--- config.mk ---
export PLATFORM = asap7
export DESIGN_NAME = frame_arbiter
export DESIGN_NICKNAME = d
export VERILOG_FILES = /design/src/rtl/frame_arb_pkg.sv /design/src/rtl/frame_arbiter_rr_picker.sv /design/src/rtl/frame_arbiter.sv
export SDC_FILE = /design/constraint.sdc
export NUM_CORES = 1
export LEC_CHECK = 0
export BUFFER_PORTS_ARGS = -buffer_cell BUFx3_ASAP7_75t_R
export CORE_UTILIZATION = 35
export CORNER = TC
export CTS_CLUSTER_SIZE = 10
export DETAILED_ROUTE_END_ITERATION = 8
export SYNTH_ARGS = -nofsm -noshare
export SYNTH_HDL_FRONTEND = slang
export SYNTH_HIERARCHICAL = 1
export SYNTH_MINIMUM_KEEP_SIZE = 0
export SYNTH_SLANG_ARGS = --single-unit
--- constraint.sdc ---
# times in ps, capacitances in fF
create_clock -name clk -period 260 [get_ports clk]
set_input_delay 13 -clock clk [delete_from_list [all_inputs] [get_ports clk]]
set_output_delay 13 -clock clk [all_outputs]
set_load 3 [all_outputs]
--- src/rtl/frame_arb_pkg.sv ---
// frame_arb_pkg: shared FSM state type and arbitration mode constants
package frame_arb_pkg;
   typedef enum logic [1:0] {IDLE, GRANT, BUSY, TURN} state_t;
   localparam int RR = 1;
   localparam int FIXED = 0;
endpackage

--- src/rtl/frame_arbiter_rr_picker.sv ---
// rr_picker: first set request at or above pointer, wrapping to 0
module rr_picker #(
   parameter int N_CH = 4,
   parameter int PW = $clog2(N_CH)
) (
   input  logic [N_CH-1:0] req,
   input  logic [PW-1:0]   pointer,
   output logic            valid,
   output logic [PW-1:0]   winner
);
   always_comb begin
      valid = |req;
      winner = '0;
      for (int i = N_CH - 1; i >= 0; i--)
         if (req[(int'(pointer) + i) % N_CH]) winner = PW'((int'(pointer) + i) % N_CH);
   end
endmodule

--- src/rtl/frame_arbiter.sv ---
// frame_arbiter: N-channel bus arbiter with grant timeout, frame length limit and protocol checks
module frame_arbiter
   import frame_arb_pkg::*;
#(
   parameter int N_CH = 4,
   parameter int GNT_TIMEOUT = 8,
   parameter int MAX_FRAME = 16,
   parameter int RR_MODE = 1
) (
   input  logic                    clk,
   input  logic                    rst_n,
   input  logic [N_CH-1:0]         req,
   input  logic [N_CH-1:0]         frame,
   output logic [N_CH-1:0]         grant,
   output logic [N_CH-1:0]         aquired,
   output logic [$clog2(N_CH)-1:0] owner,
   output logic                    busy,
   output logic                    err_timeout,
   output logic                    err_len,
   output logic                    err_proto
);
   localparam int PW = $clog2(N_CH);
   localparam int TW = $clog2(GNT_TIMEOUT + 1);
   localparam int FW = MAX_FRAME > 0 ? $clog2(MAX_FRAME + 1) : 1;
   state_t state, state_n;
   logic [PW-1:0] ptr, ptr_n, owner_n, win;
   logic [TW-1:0] tcnt, tcnt_n;
   logic [FW-1:0] fcnt, fcnt_n;
   logic [N_CH-1:0] own_oh, nxt_oh, grant_n, aquired_n;
   logic vld, et_n, el_n, ep_n;
   rr_picker #(.N_CH(N_CH)) u_pick (
      .req(req),
      .pointer(RR_MODE == RR ? ptr : '0),
      .valid(vld),
      .winner(win)
   );
   assign own_oh = N_CH'(1) << owner;
   assign nxt_oh = N_CH'(1) << owner_n;
   always_comb begin
      state_n = state;
      ptr_n = ptr;
      owner_n = owner;
      tcnt_n = tcnt;
      fcnt_n = fcnt;
      et_n = 1'b0;
      el_n = 1'b0;
      ep_n = |(frame & (state == IDLE ? '1 : ~own_oh));
      case (state)
         IDLE: if (vld) begin
            state_n = GRANT;
            owner_n = win;
            tcnt_n = '0;
         end
         GRANT: if (frame[owner]) begin
            state_n = BUSY;
            fcnt_n = '0;
         end else if (!req[owner]) state_n = TURN;
         else if (tcnt == TW'(GNT_TIMEOUT - 1)) begin
            state_n = TURN;
            et_n = 1'b1;
         end else tcnt_n = tcnt + TW'(1);
         BUSY: if (!frame[owner]) state_n = TURN;
         else if (MAX_FRAME != 0 && fcnt == FW'(MAX_FRAME - 1)) begin
            state_n = TURN;
            el_n = 1'b1;
         end else if (fcnt != '1) fcnt_n = fcnt + FW'(1);
         TURN: begin
            state_n = IDLE;
            ptr_n = owner == PW'(N_CH - 1) ? '0 : owner + PW'(1);
            owner_n = '0;
         end
         default: state_n = IDLE;
      endcase
      grant_n = (state_n == GRANT || state_n == BUSY) ? nxt_oh : '0;
      aquired_n = state_n == BUSY ? nxt_oh : '0;
   end
   always_ff @(posedge clk) begin
      if (!rst_n) begin
         state <= IDLE;
         ptr <= '0;
         owner <= '0;
         tcnt <= '0;
         fcnt <= '0;
         grant <= '0;
         aquired <= '0;
         busy <= 1'b0;
         err_timeout <= 1'b0;
         err_len <= 1'b0;
         err_proto <= 1'b0;
      end else begin
         state <= state_n;
         ptr <= ptr_n;
         owner <= owner_n;
         tcnt <= tcnt_n;
         fcnt <= fcnt_n;
         grant <= grant_n;
         aquired <= aquired_n;
         busy <= state_n != IDLE;
         err_timeout <= et_n;
         err_len <= el_n;
         err_proto <= ep_n;
      end
   end
endmodule

Yosys cells after proc, flatten, opt, wreduce, memory -nomap -nowiden
Index checks and enable logic that the tools add are counted.
W data, S select, Z words.
- flip-flop bits (word level): 27
- bits of input ports: 10
- output and inout port bits: 14
- logic and storage cells: 107
- add/sub/neg operators: 6
- order comparisons: 5
- eq/ne operators: 17
- shift operators: 2
- mux-type cells: 42
- bitwise operators: 8
- reduce and logical (&&, ||, !) cells: 16
- operators by type and width (kind ; count):
    $mux W2 ; 12
    $mux W4 ; 5
    $mux W5 ; 4
    $ne A2 B2 Y1 const B ; 7
    $bmux W1 S2 ; 6
    $lt A3 B4 Y1 const B ; 3
    $reduce_or A4 Y1 ; 3
    $mux W1 ; 11
    $pmux W5 S2 ; 1
    $reduce_and A5 Y1 ; 2
    $eq A2 B2 Y1 const B ; 4
    $pmux W2 S4 ; 1
    $pmux W4 S2 ; 1
    $shl A1 B2 Y4 const A ; 2
    $lt A2 B3 Y1 const B ; 2
    $reduce_bool A2 Y1 ; 3
    $reduce_or A2 Y1 ; 3
    $add A5 B1 Y5 const B ; 1
    $eq A5 B4 Y1 const B ; 1
    $ne A5 B5 Y1 const B ; 1
    $add A2 B1 Y2 const B ; 2
    $add A2 B2 Y2 const B ; 2
    $add A4 B1 Y4 const B ; 1
    $and A4 B4 Y4 ; 1
    other kinds (11) ; 17

Depth between registers and ports, before layout
Gate-level depths: netlist (run 1).
- depth after elaboration: 13
- depth in mapped cells: 10
- mapped depth without buffers: 10

Hierarchy
Netlist (run 1), hierarchy kept.
- modules (own cells, without submodules) (module ; instances ; cells an instance ; area each (um2) ; sequential area each (um2)):
    frame_arbiter ; 1 ; 162 ; 19.843 ; 7.873
    rr_picker ; 1 ; 14 ; 1.283 ; 0.000

Worst setup path before layout (run 1)
No wires, ideal clock.
- path kind: register -> register
- start: register ptr[1]
- end: register grant[0]
- setup time: 20.3 ps
- data arrival time: 275.9 ps
- data required time: 239.7 ps
- setup slack: -36.2 ps
- cell stages (with the launch flop): 11
- buffers on the path: 0
- clock period less this slack: 296.2 ps
- cell sequence: DFFHQNx1 -> INVx1 -> NAND2x1 -> AO21x1 -> OA211x2 -> AND3x1 -> AO21x1 -> AND2x2 -> AO21x1 -> NOR2x1 -> AND3x1
- cells in the longest elaborated chain, start to end: 11
- elaborated cells on any way between the ends: 21
- those cells by class: 3 x add/sub; 1 x shift; 17 x mux
- RTL lines (what ; line ; source):
    start, declared ; frame_arbiter.sv:26 ; logic [PW-1:0] ptr, ptr_n, owner_n, win;
    start signal, assigned ; frame_arbiter.sv:92 ; ptr <= ptr_n;
    $add A2 B2 Y2 ; frame_arbiter_rr_picker.sv:15 ; if (req[(int'(pointer) + i) % N_CH]) winner = PW'((int'(pointer) + i) % N_CH);
    $bmux W1 S2 ; frame_arbiter_rr_picker.sv:15 ;
    $mux W1 (implied by the code) (2 in series) ; frame_arbiter_rr_picker.sv:15 ;
    $mux W2 (3 in series) ; frame_arbiter_rr_picker.sv:15 ;
    $mux W2 * ; frame_arbiter_rr_picker.sv:15 ;
    via win[0] ; frame_arbiter.sv:26 ;
    $mux W2 * ; frame_arbiter.sv:49 ; IDLE: if (vld) begin
    $pmux W2 S2 * ; frame_arbiter.sv:48 ; case (state)
    $shl A1 B2 Y4 * ; frame_arbiter.sv:38 ; assign nxt_oh = N_CH'(1) << owner_n;
    end signal, assigned ; frame_arbiter.sv:96 ; grant <= grant_n;
    end, declared ; frame_arbiter.sv:14 ; output logic [N_CH-1:0] grant,
The timed path passes the listed nets; every way through them passes the cells marked *. The select of a mux whose other input is x is not followed.
A chain may end at the register's enable or synchronous reset.

Worst setup path after layout (run 1)
Same ends and word-level chain as after synthesis.

==> flow_summary.json, run 1 <==
{
  "startpoint": "ptr[1]$_SDFFE_PN0P_",
  "core_area_um2": 58.4,
  "seqCellArea_um2": 7.87,
  "final_area_um2": 28.1,
  "layout.nets": 236,
  "portBuffers": 23,
  "worstSetupPathType": "flip-flop to flip-flop",
  "synth_area_um2": 21.1,
  "final_cells": 281,
  "hold_viol": 0,
  "maxSlewHeadroom_pct": 84.0,
  "period_needed_ps": 291,
  "diodes": 0,
  "netlist_top_cells_count": "31 x INVx1, 27 x DFFHQNx1, 16 x AND2x2",
  "routed_wl_um": 374,
  "p_leak_nw": 28.2,
  "critPathMaxFanout": 6,
  "tns_ps": -295,
  "startpoint_type": "flip-flop",
  "setup_viol": 17,
  "initial_utilization_pct": 36.2,
  "grt_overflow": 0,
  "vias": 1567,
  "clkSlewWorstSetupHoldPaths_ps": 50,
  "crit_required_ps": 306,
  "ant_nets": 0,
  "via_per_inst": 5.58,
  "yosys.area.top_type": "DFFHQNx1",
  "holdCritPathClass": "input pin to flip-flop",
  "drive_above_1_share_pct": 48.4,
  "place.gp.congestion": 0.535,
  "wl_per_cell_um": 1.33,
  "rsz0062_at_grt": "true",
  "tritoncts": "built",
  "synthesis.instances": 176,
  "peakVddDrop_uv": 3840,
  "cts_htree_levels": 1,
  "drtIter0Drc": 22,
  "status": "complete, but fails checks",
  "cts_buffers": 3,
  "syn_nets": 186,
  "dp_cells": 269,
  "place_area_um2": 26.2,
  "r2r_start": "ptr[1]$_SDFFE_PN0P_",
  "area.growth.synth_to_final_pct": 33.2,
  "die-area_um2": 95.4,
  "synth_area_leaders": "DFFHQNx1 37%, AND2x2 6.6%, INVx1 6.4%",
  "async_flop_share_pct": 0,
  "placementRows": 28,
  "dp_hpwl_um": 287,
  "cts_buffer_depth": 2,
  "max_freq_mhz": 3440,
  "grt_use_total_pct": 5.00,
  "synth.avg_cell_area_um2": 0.120,
  "yosysSeqAreaShare_pct": 37.3,
  "first_global_vias": 1554,
  "clock-sinks": 27,
  "synth.distinct_cells": 31,
  "power.total_mw": 0.368,
  "yosys_warnings": 33,
  "cts-root-buf": "BUFx2",
  "synth.most_common_cell": "INVx1",
  "dp_slack_ps": -33.9,
  "first_pass_iters": 2,
  "fill_cells": 321,
  "drc": 0,
  "min_from": "rst_n",
  "cp-end-kind": "flip-flop",
  "die-width_um": 9.77,
  "synth_top_area_share_pct": 37.3,
  "violations": "setup timing",
  "grt_pass1_wl_um": 641,
  "synthFlopType": "DFFHQNx1",
  "maxCapViolCount": 0,
  "finalMaxSlewViolations": 0,
  "setup_ws_ps": -30.6,
  "fin_skew_ps": 5.38,
  "crit_arrival_ps": 337,
  "ys_ff_latch": 27,
  "multi_input_area_um2": 11.5,
  "period_share_pct": 112,
  "die_height_um": 9.77,
  "p_per_area_nw_per_um2": 13100,
  "grt_max_degree": 22,
  "worstMarginPinSlew_ps": 51.1,
  "insertion_delay_ps": 54,
  "io_pins": 24
}
layout by cell type, fill, tap and decap left out, types with 2 or more instances in the layout:
| master | synthesis | routed |
|---|---|---|
| INVx2 | 2 | 3 |
| BUFx6f | 1 | 9 |
| AOI21x1 | 6 | 6 |
| NOR2x1 | 7 | 6 |
| AND2x2 | 16 | 15 |
| OR3x1 | 6 | 6 |
| AND3x2 | 2 | 2 |
| NAND2x1 | 9 | 8 |
| BUFx2 | 3 | 7 |
| DFFHQNx1 | 27 | 27 |
| OR4x1 | 2 | 2 |
| AO21x2 | 0 | 2 |
| AND3x1 | 12 | 11 |
| AO32x1 | 2 | 2 |
| OR2x2 | 3 | 3 |
| OA21x2 | 10 | 10 |
| AND4x1 | 4 | 4 |
| OA211x2 | 8 | 8 |
| AO21x1 | 13 | 11 |
| BUFx3 | 0 | 36 |
| INVx1 | 31 | 30 |
worst max-delay path, stage by stage (launching register included):
cell and delay (ps):
DFFHQNx1 66, INVx2 21, NAND2x1 11, AO21x1 20, OA211x2 34, AND3x1 18
AO21x1 21, AND2x2 21, AO21x2 28, NOR2x1 14, AND3x1 26
repair_timing:
action,in CTS,in global routing
hold buffers,4,0
endpoints found under the hold margin,12,0
setup endpoints to repair,18,18
pin swaps,9,6
resized for setup,6,8
gates cloned,0,0
setup buffers,3,1
routing by layer:
| layer | up-vias | routed length [um] | GRT usage [%] |
|---|---|---|---|
| M6 | 0 | 0 | 0 |
| M2 | 806 | 157 | 11.3 |
| M3 | 65 | 181 | 10.1 |
| M7 | - | 0 | 0 |
| M5 | 0 | 12 | 1.40 |
| M4 | 14 | 23 | 1.51 |
| M1 | 682 | - | - |
path summary, 6_finish.rpt:
check / endpoint / slack (ps) / cells after the start
setup / recovery: grant[0]$_SDFF_PN0_ / -31 / 10
hold / removal: grant[1]$_SDFF_PN0_ / 2 / 3
setup reg to reg: grant[0]$_SDFF_PN0_ / -31 / 10
hold reg to reg: fcnt[3]$_SDFFE_PN0P_ / 52 / 1
sequential cells by signal (all words and copies together), names as in the netlist:
register / cells
err_timeout: 1
aquired: 4
ptr: 2
state: 2
tcnt: 4
grant: 4
busy: 1
fcnt: 5
owner: 2
err_len: 1
err_proto: 1
stage by stage:
| step | util [%] | hold WS [ps] |
|---|---|---|
| floorplan | - | 30.8 |
| global placement | 44.8 | 53.4 |
| detailed placement | 44.8 | 53.7 |
| CTS | 47.5 | 1.61 |
| global route | 48.2 | 1.84 |
| finish | 48.2 | 2.07 |
final cells by class:
class                   count  area share (%)
multi-input cells         110            40.8
flip-flops and latches     27            28.0
repair buffers             50            17.3
inverters                  34            5.80
well taps                  56            5.80
clock buffers               4            2.33
kinds of logic (layout without fill, tap and decap cells):
group	after synthesis	after routing	synth area share, %
AOI/OAI and AO/OA	44	44	23.3
xor gates and xnor gates	2	2	1.59
DFF	27	27	37.3
buffers and inverters	39	88	9.94
and+or+nand+nor	64	64	28.0
where the power goes:
group / switching [mW] / total (mW) / internal, mW
combinational: 0.0645 / 0.137 / 0.0729
clock: 0.0407 / 0.0907 / 0.0501
sequential: 0.00410 / 0.139 / 0.135
total: 0.109 / 0.368 / 0.258
(Power assumes the default switching activity.)
==> run 2: changes to the inputs <==
--- a/config.mk
+++ b/config.mk
@@ -8,8 +8,9 @@
 export BUFFER_PORTS_ARGS = -buffer_cell BUFx3_ASAP7_75t_R
 export CORE_UTILIZATION = 35
 export CORNER = TC
-export CTS_CLUSTER_SIZE = 10
+export CTS_CLUSTER_SIZE = 25
 export DETAILED_ROUTE_END_ITERATION = 8
+export SKIP_LAST_GASP = 1
 export SYNTH_ARGS = -nofsm -noshare
 export SYNTH_HDL_FRONTEND = slang
 export SYNTH_HIERARCHICAL = 1
==> constraint.sdc (replaced) <==
# times in ps, capacitances in fF
create_clock -name clk -period 300 [get_ports clk]
set_input_delay 15 -clock clk [delete_from_list [all_inputs] [get_ports clk]]
set_output_delay 15 -clock clk [all_outputs]
set_load 3 [all_outputs]
==> run 2 against run 1 <==
Against the previous run: the run now ends clean; combinational power down 25%; flip-flop and latch count unchanged; clock power fell by 38%; first-iteration DRC count up 100%; fmax fell by 1.7%; setup slack improved by 35 ps; cell count down 5.3%; clock-buffer cell count unchanged.
==> flow_summary.json, run 2 (synthesis gave the netlist of run 1 again) <==
{
  "status": "finished, final reports clean",
  "die_height_um": 9.77,
  "die-width_um": 9.77,
  "placementRows": 28,
  "top_register": "fcnt",
  "startpoint_type": "flip-flop",
  "power.total_mw": 0.280,
  "crit_arrival_ps": 336,
  "cp_top_family": "compound AO/OA/AOI/OAI gates",
  "cts_htree_levels": 1,
  "period_needed_ps": 296,
  "setup_ws_ps": 4.38,
  "crit_top_cell": "AO21x1",
  "grt_use_total_pct": 4.47,
  "clkSlewWorstSetupHoldPaths_ps": 46,
  "clockPowerShare_pct": 20.1,
  "die-area_um2": 95.4,
  "holdCritPathClass": "input pin to flip-flop",
  "hold_viol": 0,
  "r2r_slack_ps": 4,
  "swShare_pct": 31.1,
  "ant_nets": 0,
  "whs_ps": 8.50,
  "p_comb_share_pct": 36.8,
  "drc": 0,
  "pwr-share-seq_pct": 43.1,
  "rsz0062_at_grt": "true",
  "peakVddDrop_uv": 2260,
  "maxSlewHeadroom_pct": 84.2,
  "cts_setup_buffers": 0,
  "cp-end-kind": "flip-flop",
  "finalMaxSlewViolations": 0,
  "tns_ps": 0,
  "fill_cells": 323,
  "diodes": 0,
  "worstReg2RegEnd": "grant[0]$_SDFF_PN0_",
  "place.gp.congestion": 0.495,
  "slowest_delay_ps": 65,
  "switching_power_mw": 0.0870,
  "tritoncts": "built",
  "initial_utilization_pct": 36.2,
  "power.internal_mw": 0.193,
  "place_area_um2": 25.1,
  "p_per_area_nw_per_um2": 10800,
  "min_from": "rst_n",
  "cts_buffers": 3,
  "ff2ff_path_depth": 10,
  "cts-root-buf": "BUFx2",
  "io_pins": 24,
  "portBuffers": 23,
  "crit_slowest_cell": "DFFHQNx1",
  "first_global_vias": 1421,
  "drtIter0Drc": 44,
  "max_freq_mhz": 3380,
  "wl_per_cell_um": 1.26,
  "hold_end": "grant[0]$_SDFF_PN0_",
  "grt_overflow": 0,
  "drive_above_1_share_pct": 42.4,
  "fin_skew_ps": 4.91,
  "period_share_pct": 98.5,
  "area.growth.synth_to_final_pct": 22.3,
  "path_cells": "INVx2 -> NAND2x1 -> AO21x1 -> OA211x2 -> AND3x1 -> AO21x1 -> AND2x2 -> AO21x1 -> NOR2x1 -> AND3x1",
  "core_area_um2": 58.4,
  "largest_reg_flops": 5,
  "grt_max_degree": 22,
  "setup_viol": 0,
  "startpoint": "ptr[1]$_SDFFE_PN0P_",
  "crit_required_ps": 341,
  "p_leak_nw": 23.7,
  "critPathMaxFanout": 6,
  "vias": 1477,
  "final_cell_mix": "30 x INVx1, 29 x BUFx3, 27 x DFFHQNx1",
  "clock-sinks": 27,
  "cp_num_buf_inv": 1,
  "worstMarginPinSlew_ps": 50.5,
  "cts_buffer_depth": 2,
  "hold_depth": 3,
  "dp_hpwl_um": 262,
  "mostFrequentLayoutCell": "INVx1",
  "routed_wl_um": 336,
  "layout.nets": 221,
  "insertion_delay_ps": 52,
  "first_pass_iters": 3,
  "r2r_start": "ptr[1]$_SDFFE_PN0P_",
  "grt_pass1_wl_um": 572,
  "final_area_um2": 25.8,
  "via_per_inst": 5.55,
  "maxCapViolCount": 0,
  "dp_slack_ps": -1.31,
  "worstSetupPathType": "flip-flop to flip-flop"
}
## run 2: area by class of cell
cell class / count / area [um2] / area share, %
Multi-Input combinational cell: 110 / 11.2 / 43.2
Sequential cell: 27 / 7.87 / 30.5
Timing Repair Buffer: 35 / 3.12 / 12.1
Inverter: 34 / 1.63 / 6.32
Tap cell: 56 / 1.63 / 6.32
Clock buffer: 4 / 0.423 / 1.64
## run 2: power by group through the flow
| stage | clock network [mW] | registers, mW | logic (mW) |
|---|---|---|---|
| after global placement | 0 | 0.126 | 0.102 |
| after floorplan | 0 | 0.126 | 0.0795 |
| after global routing | 0.0591 | 0.121 | 0.108 |
| after detailed placement | 0 | 0.126 | 0.102 |
| final | 0.0563 | 0.121 | 0.103 |
| after CTS | 0.0575 | 0.121 | 0.103 |
## run 2: layer usage
layer | wire [um] | part of all wire (%) | track usage (%)
M7 | 0 | 0 | 0
M6 | 0 | 0 | 0
M5 | 15 | 4.5 | 2.01
M4 | 11 | 3.3 | 1.17
M3 | 147 | 44 | 8.22
M2 | 162 | 48 | 10.5
## run 2: how the worst max path moves through the flow
stage | endpoint | depth (start not counted)
6_report | grant[0]$_SDFF_PN0_ | 10
5_1_grt | grant[0]$_SDFF_PN0_ | 10
4_1_cts | grant[0]$_SDFF_PN0_ | 10
3_5_place_dp | grant[0]$_SDFF_PN0_ | 10
3_3_place_gp | grant[0]$_SDFF_PN0_ | 10
2_1_floorplan | grant[0]$_SDFF_PN0_ | 10
## run 2: stage by stage
stage,utilization [%],std cells
6_report,44.3,266
5_1_grt,44.3,266
4_1_cts,44.0,264
3_5_place_dp,43.0,258
3_3_place_gp,43.0,258
2_1_floorplan,-,176
## run 2: repair_timing
action / in CTS / in global routing
hold endpoints to repair: 11 / 1
resized for setup: 1 / 0
endpoints found under the setup margin: 3 / 1
hold buffers: 2 / 2
pin swaps: 0 / 3
## run 2: worst reg2reg max path: cells and delay by family (launching register included)
family                 cells  stage delay, ps
DFF                        1              65
buffers and inverters      1              22
AOI/OAI and AO/OA          4             105
and+or+nand+nor            5              93
==> run 3: changes to the inputs <==
--- a/config.mk
+++ b/config.mk
@@ -6,13 +6,15 @@
 export NUM_CORES = 1
 export LEC_CHECK = 0
 export BUFFER_PORTS_ARGS = -buffer_cell BUFx3_ASAP7_75t_R
-export CORE_UTILIZATION = 35
+export CORE_UTILIZATION = 55
 export CORNER = TC
 export CTS_CLUSTER_SIZE = 25
 export DETAILED_ROUTE_END_ITERATION = 8
+export PLACE_DENSITY = 0.79
 export SKIP_LAST_GASP = 1
 export SYNTH_ARGS = -nofsm -noshare
 export SYNTH_HDL_FRONTEND = slang
 export SYNTH_HIERARCHICAL = 1
 export SYNTH_MINIMUM_KEEP_SIZE = 0
 export SYNTH_SLANG_ARGS = --single-unit
+export TNS_END_PERCENT = 1
==> run 3 against run 2 <==
Against the previous run: flip-flop and latch count unchanged; clock power decreased by 0.9%; non-clock buffer count rose by 2; global-route usage is 2.4 points higher; critical path type unchanged; clock skew is 0.37 ps higher; first-iteration DRC count decreased by 36%; wire length rose by 4.5%; cell area shrank 1.1%; largest cell class unchanged; sequential power about the same; clock-buffer cell count unchanged; via count is 2.7% higher.
==> flow_summary.json, run 3 (synthesis gave the netlist of run 1 again) <==
{
  "die-area_um2": 67.2,
  "via_per_inst": 5.93,
  "placementRows": 22,
  "insertion_delay_ps": 51,
  "wl_m3_um": 183,
  "initial_utilization_pct": 57.8,
  "largest_reg_flops": 5,
  "crit_required_ps": 340,
  "cp-end-kind": "flip-flop",
  "wl_m2_um": 134,
  "mostFrequentLayoutCell": "BUFx3",
  "first_global_vias": 1474,
  "core_area_um2": 36.6,
  "drtIter0Drc": 28,
  "hold_viol": 0,
  "wl_per_cell_um": 1.37,
  "grt_max_degree": 22,
  "finalMaxSlewViolations": 0,
  "power.total_mw": 0.281,
  "worstMarginPinSlew_ps": 52.8,
  "first_pass_iters": 2,
  "critPathMaxFanout": 6,
  "place.gp.congestion": 0.507,
  "startpoint_type": "flip-flop",
  "dp_cells": 247,
  "period_needed_ps": 294,
  "drc": 0,
  "cts_buffer_depth": 2,
  "wl_m4_um": 22,
  "die_height_um": 8.20,
  "routed_wl_um": 351,
  "die-width_um": 8.20,
  "ant_nets": 0,
  "status": "finished, final reports clean",
  "tns_ps": 0,
  "portBuffers": 23,
  "final_area_um2": 25.6,
  "fin_skew_ps": 5.28,
  "tritoncts": "built",
  "cts_buffers": 3,
  "dp_slack_ps": 1.09,
  "final_cell_mix": "32 x BUFx3, 30 x INVx1, 25 x DFFHQNx1",
  "worstSetupPathType": "flip-flop to flip-flop",
  "layout.nets": 223,
  "grt_pass1_wl_um": 609,
  "holdCritPathClass": "input pin to flip-flop",
  "cts_htree_levels": 1,
  "top_register": "fcnt",
  "drive_above_1_share_pct": 43.9,
  "io_pins": 24,
  "period_share_pct": 97.9,
  "crit_arrival_ps": 334,
  "setup_ws_ps": 6.16,
  "area.growth.synth_to_final_pct": 21.0,
  "peakVddDrop_uv": 3050,
  "final_cells": 256,
  "grt_use_total_pct": 6.88,
  "place_area_um2": 24.7,
  "setup_viol": 0,
  "maxSlewHeadroom_pct": 83.5,
  "rsz0062_at_grt": "true",
  "vias": 1517,
  "clkSlewWorstSetupHoldPaths_ps": 46,
  "p_leak_nw": 23.8,
  "cts-root-buf": "BUFx2",
  "clock-sinks": 27,
  "maxCapViolCount": 0,
  "dp_hpwl_um": 288,
  "diodes": 0,
  "max_freq_mhz": 3400,
  "grt_overflow": 0,
  "p_per_area_nw_per_um2": 11000
}
==> run 3: layer usage <==
metal | vias to the layer above | share of wire [%] | track usage (%)
M6 | 0 | 0 | 0
M5 | 0 | 3.1 | 2.13
M2 | 789 | 38 | 14.4
M3 | 56 | 52 | 14.7
M1 | 656 | - | -
M4 | 16 | 6.3 | 2.15
M7 | - | 0 | 0
==> run 3: worst paths after layout <==
path	start	to	slack, ps	cells after the start
max	ptr[1]$_SDFFE_PN0P_	grant[0]$_SDFF_PN0_	6	10
min	rst_n	grant[1]$_SDFF_PN0_	7	3
max reg2reg	ptr[1]$_SDFFE_PN0P_	grant[0]$_SDFF_PN0_	6	10
min reg2reg	fcnt[3]$_SDFFE_PN0P_	fcnt[3]$_SDFFE_PN0P_	52	1
==> run 3: where the power goes <==
| part | internal, mW | total [mW] | switching [mW] | leakage [nW] |
|---|---|---|---|---|
| clock | 0.0244 | 0.0558 | 0.0314 | 0.512 |
| sequential | 0.118 | 0.123 | 0.00517 | 6.08 |
| combinational | 0.0514 | 0.102 | 0.0509 | 17.2 |
| total | 0.193 | 0.281 | 0.0875 | 23.8 |
==> run 3: timing repair <==
action | 4_1_cts | 5_1_grt
setup buffers | 0 | 0
gates cloned | 0 | 0
endpoints found under the hold margin | 11 | 1
hold buffers | 3 | 2
gates resized for setup | 1 | 2
setup endpoints to repair | 1 | 9
==> run 3: area by class of cell <==
class	count	area [um2]
Tap cell	44	1.28
Fill cell	199	11.0
Multi-Input combinational cell	110	11.2
Timing Repair Buffer	37	3.16
Sequential cell	27	7.90
Clock buffer	4	0.423
Inverter	34	1.63
==> run 3: worst max-delay path, stage by stage, from the launching register on <==
cell      delay [ps]
DFFHQNx1          65
INVx2             22
NAND2x1           11
AO21x1            19
OA211x2           36
AND3x1            19
AO21x1            21
AND2x2            21
AO21x1            26
NOR2x1            16
AND3x1            27
==> run 3: per-stage QoR <==
stage | utilization [%] | hold WS, ps
final | 69.9 | 7.06
after global routing | 69.9 | 6.96
after CTS | 69.4 | 0.260
after detailed placement | 67.6 | 54.3
after global placement | 67.6 | 53.6
after floorplan | - | 30.9
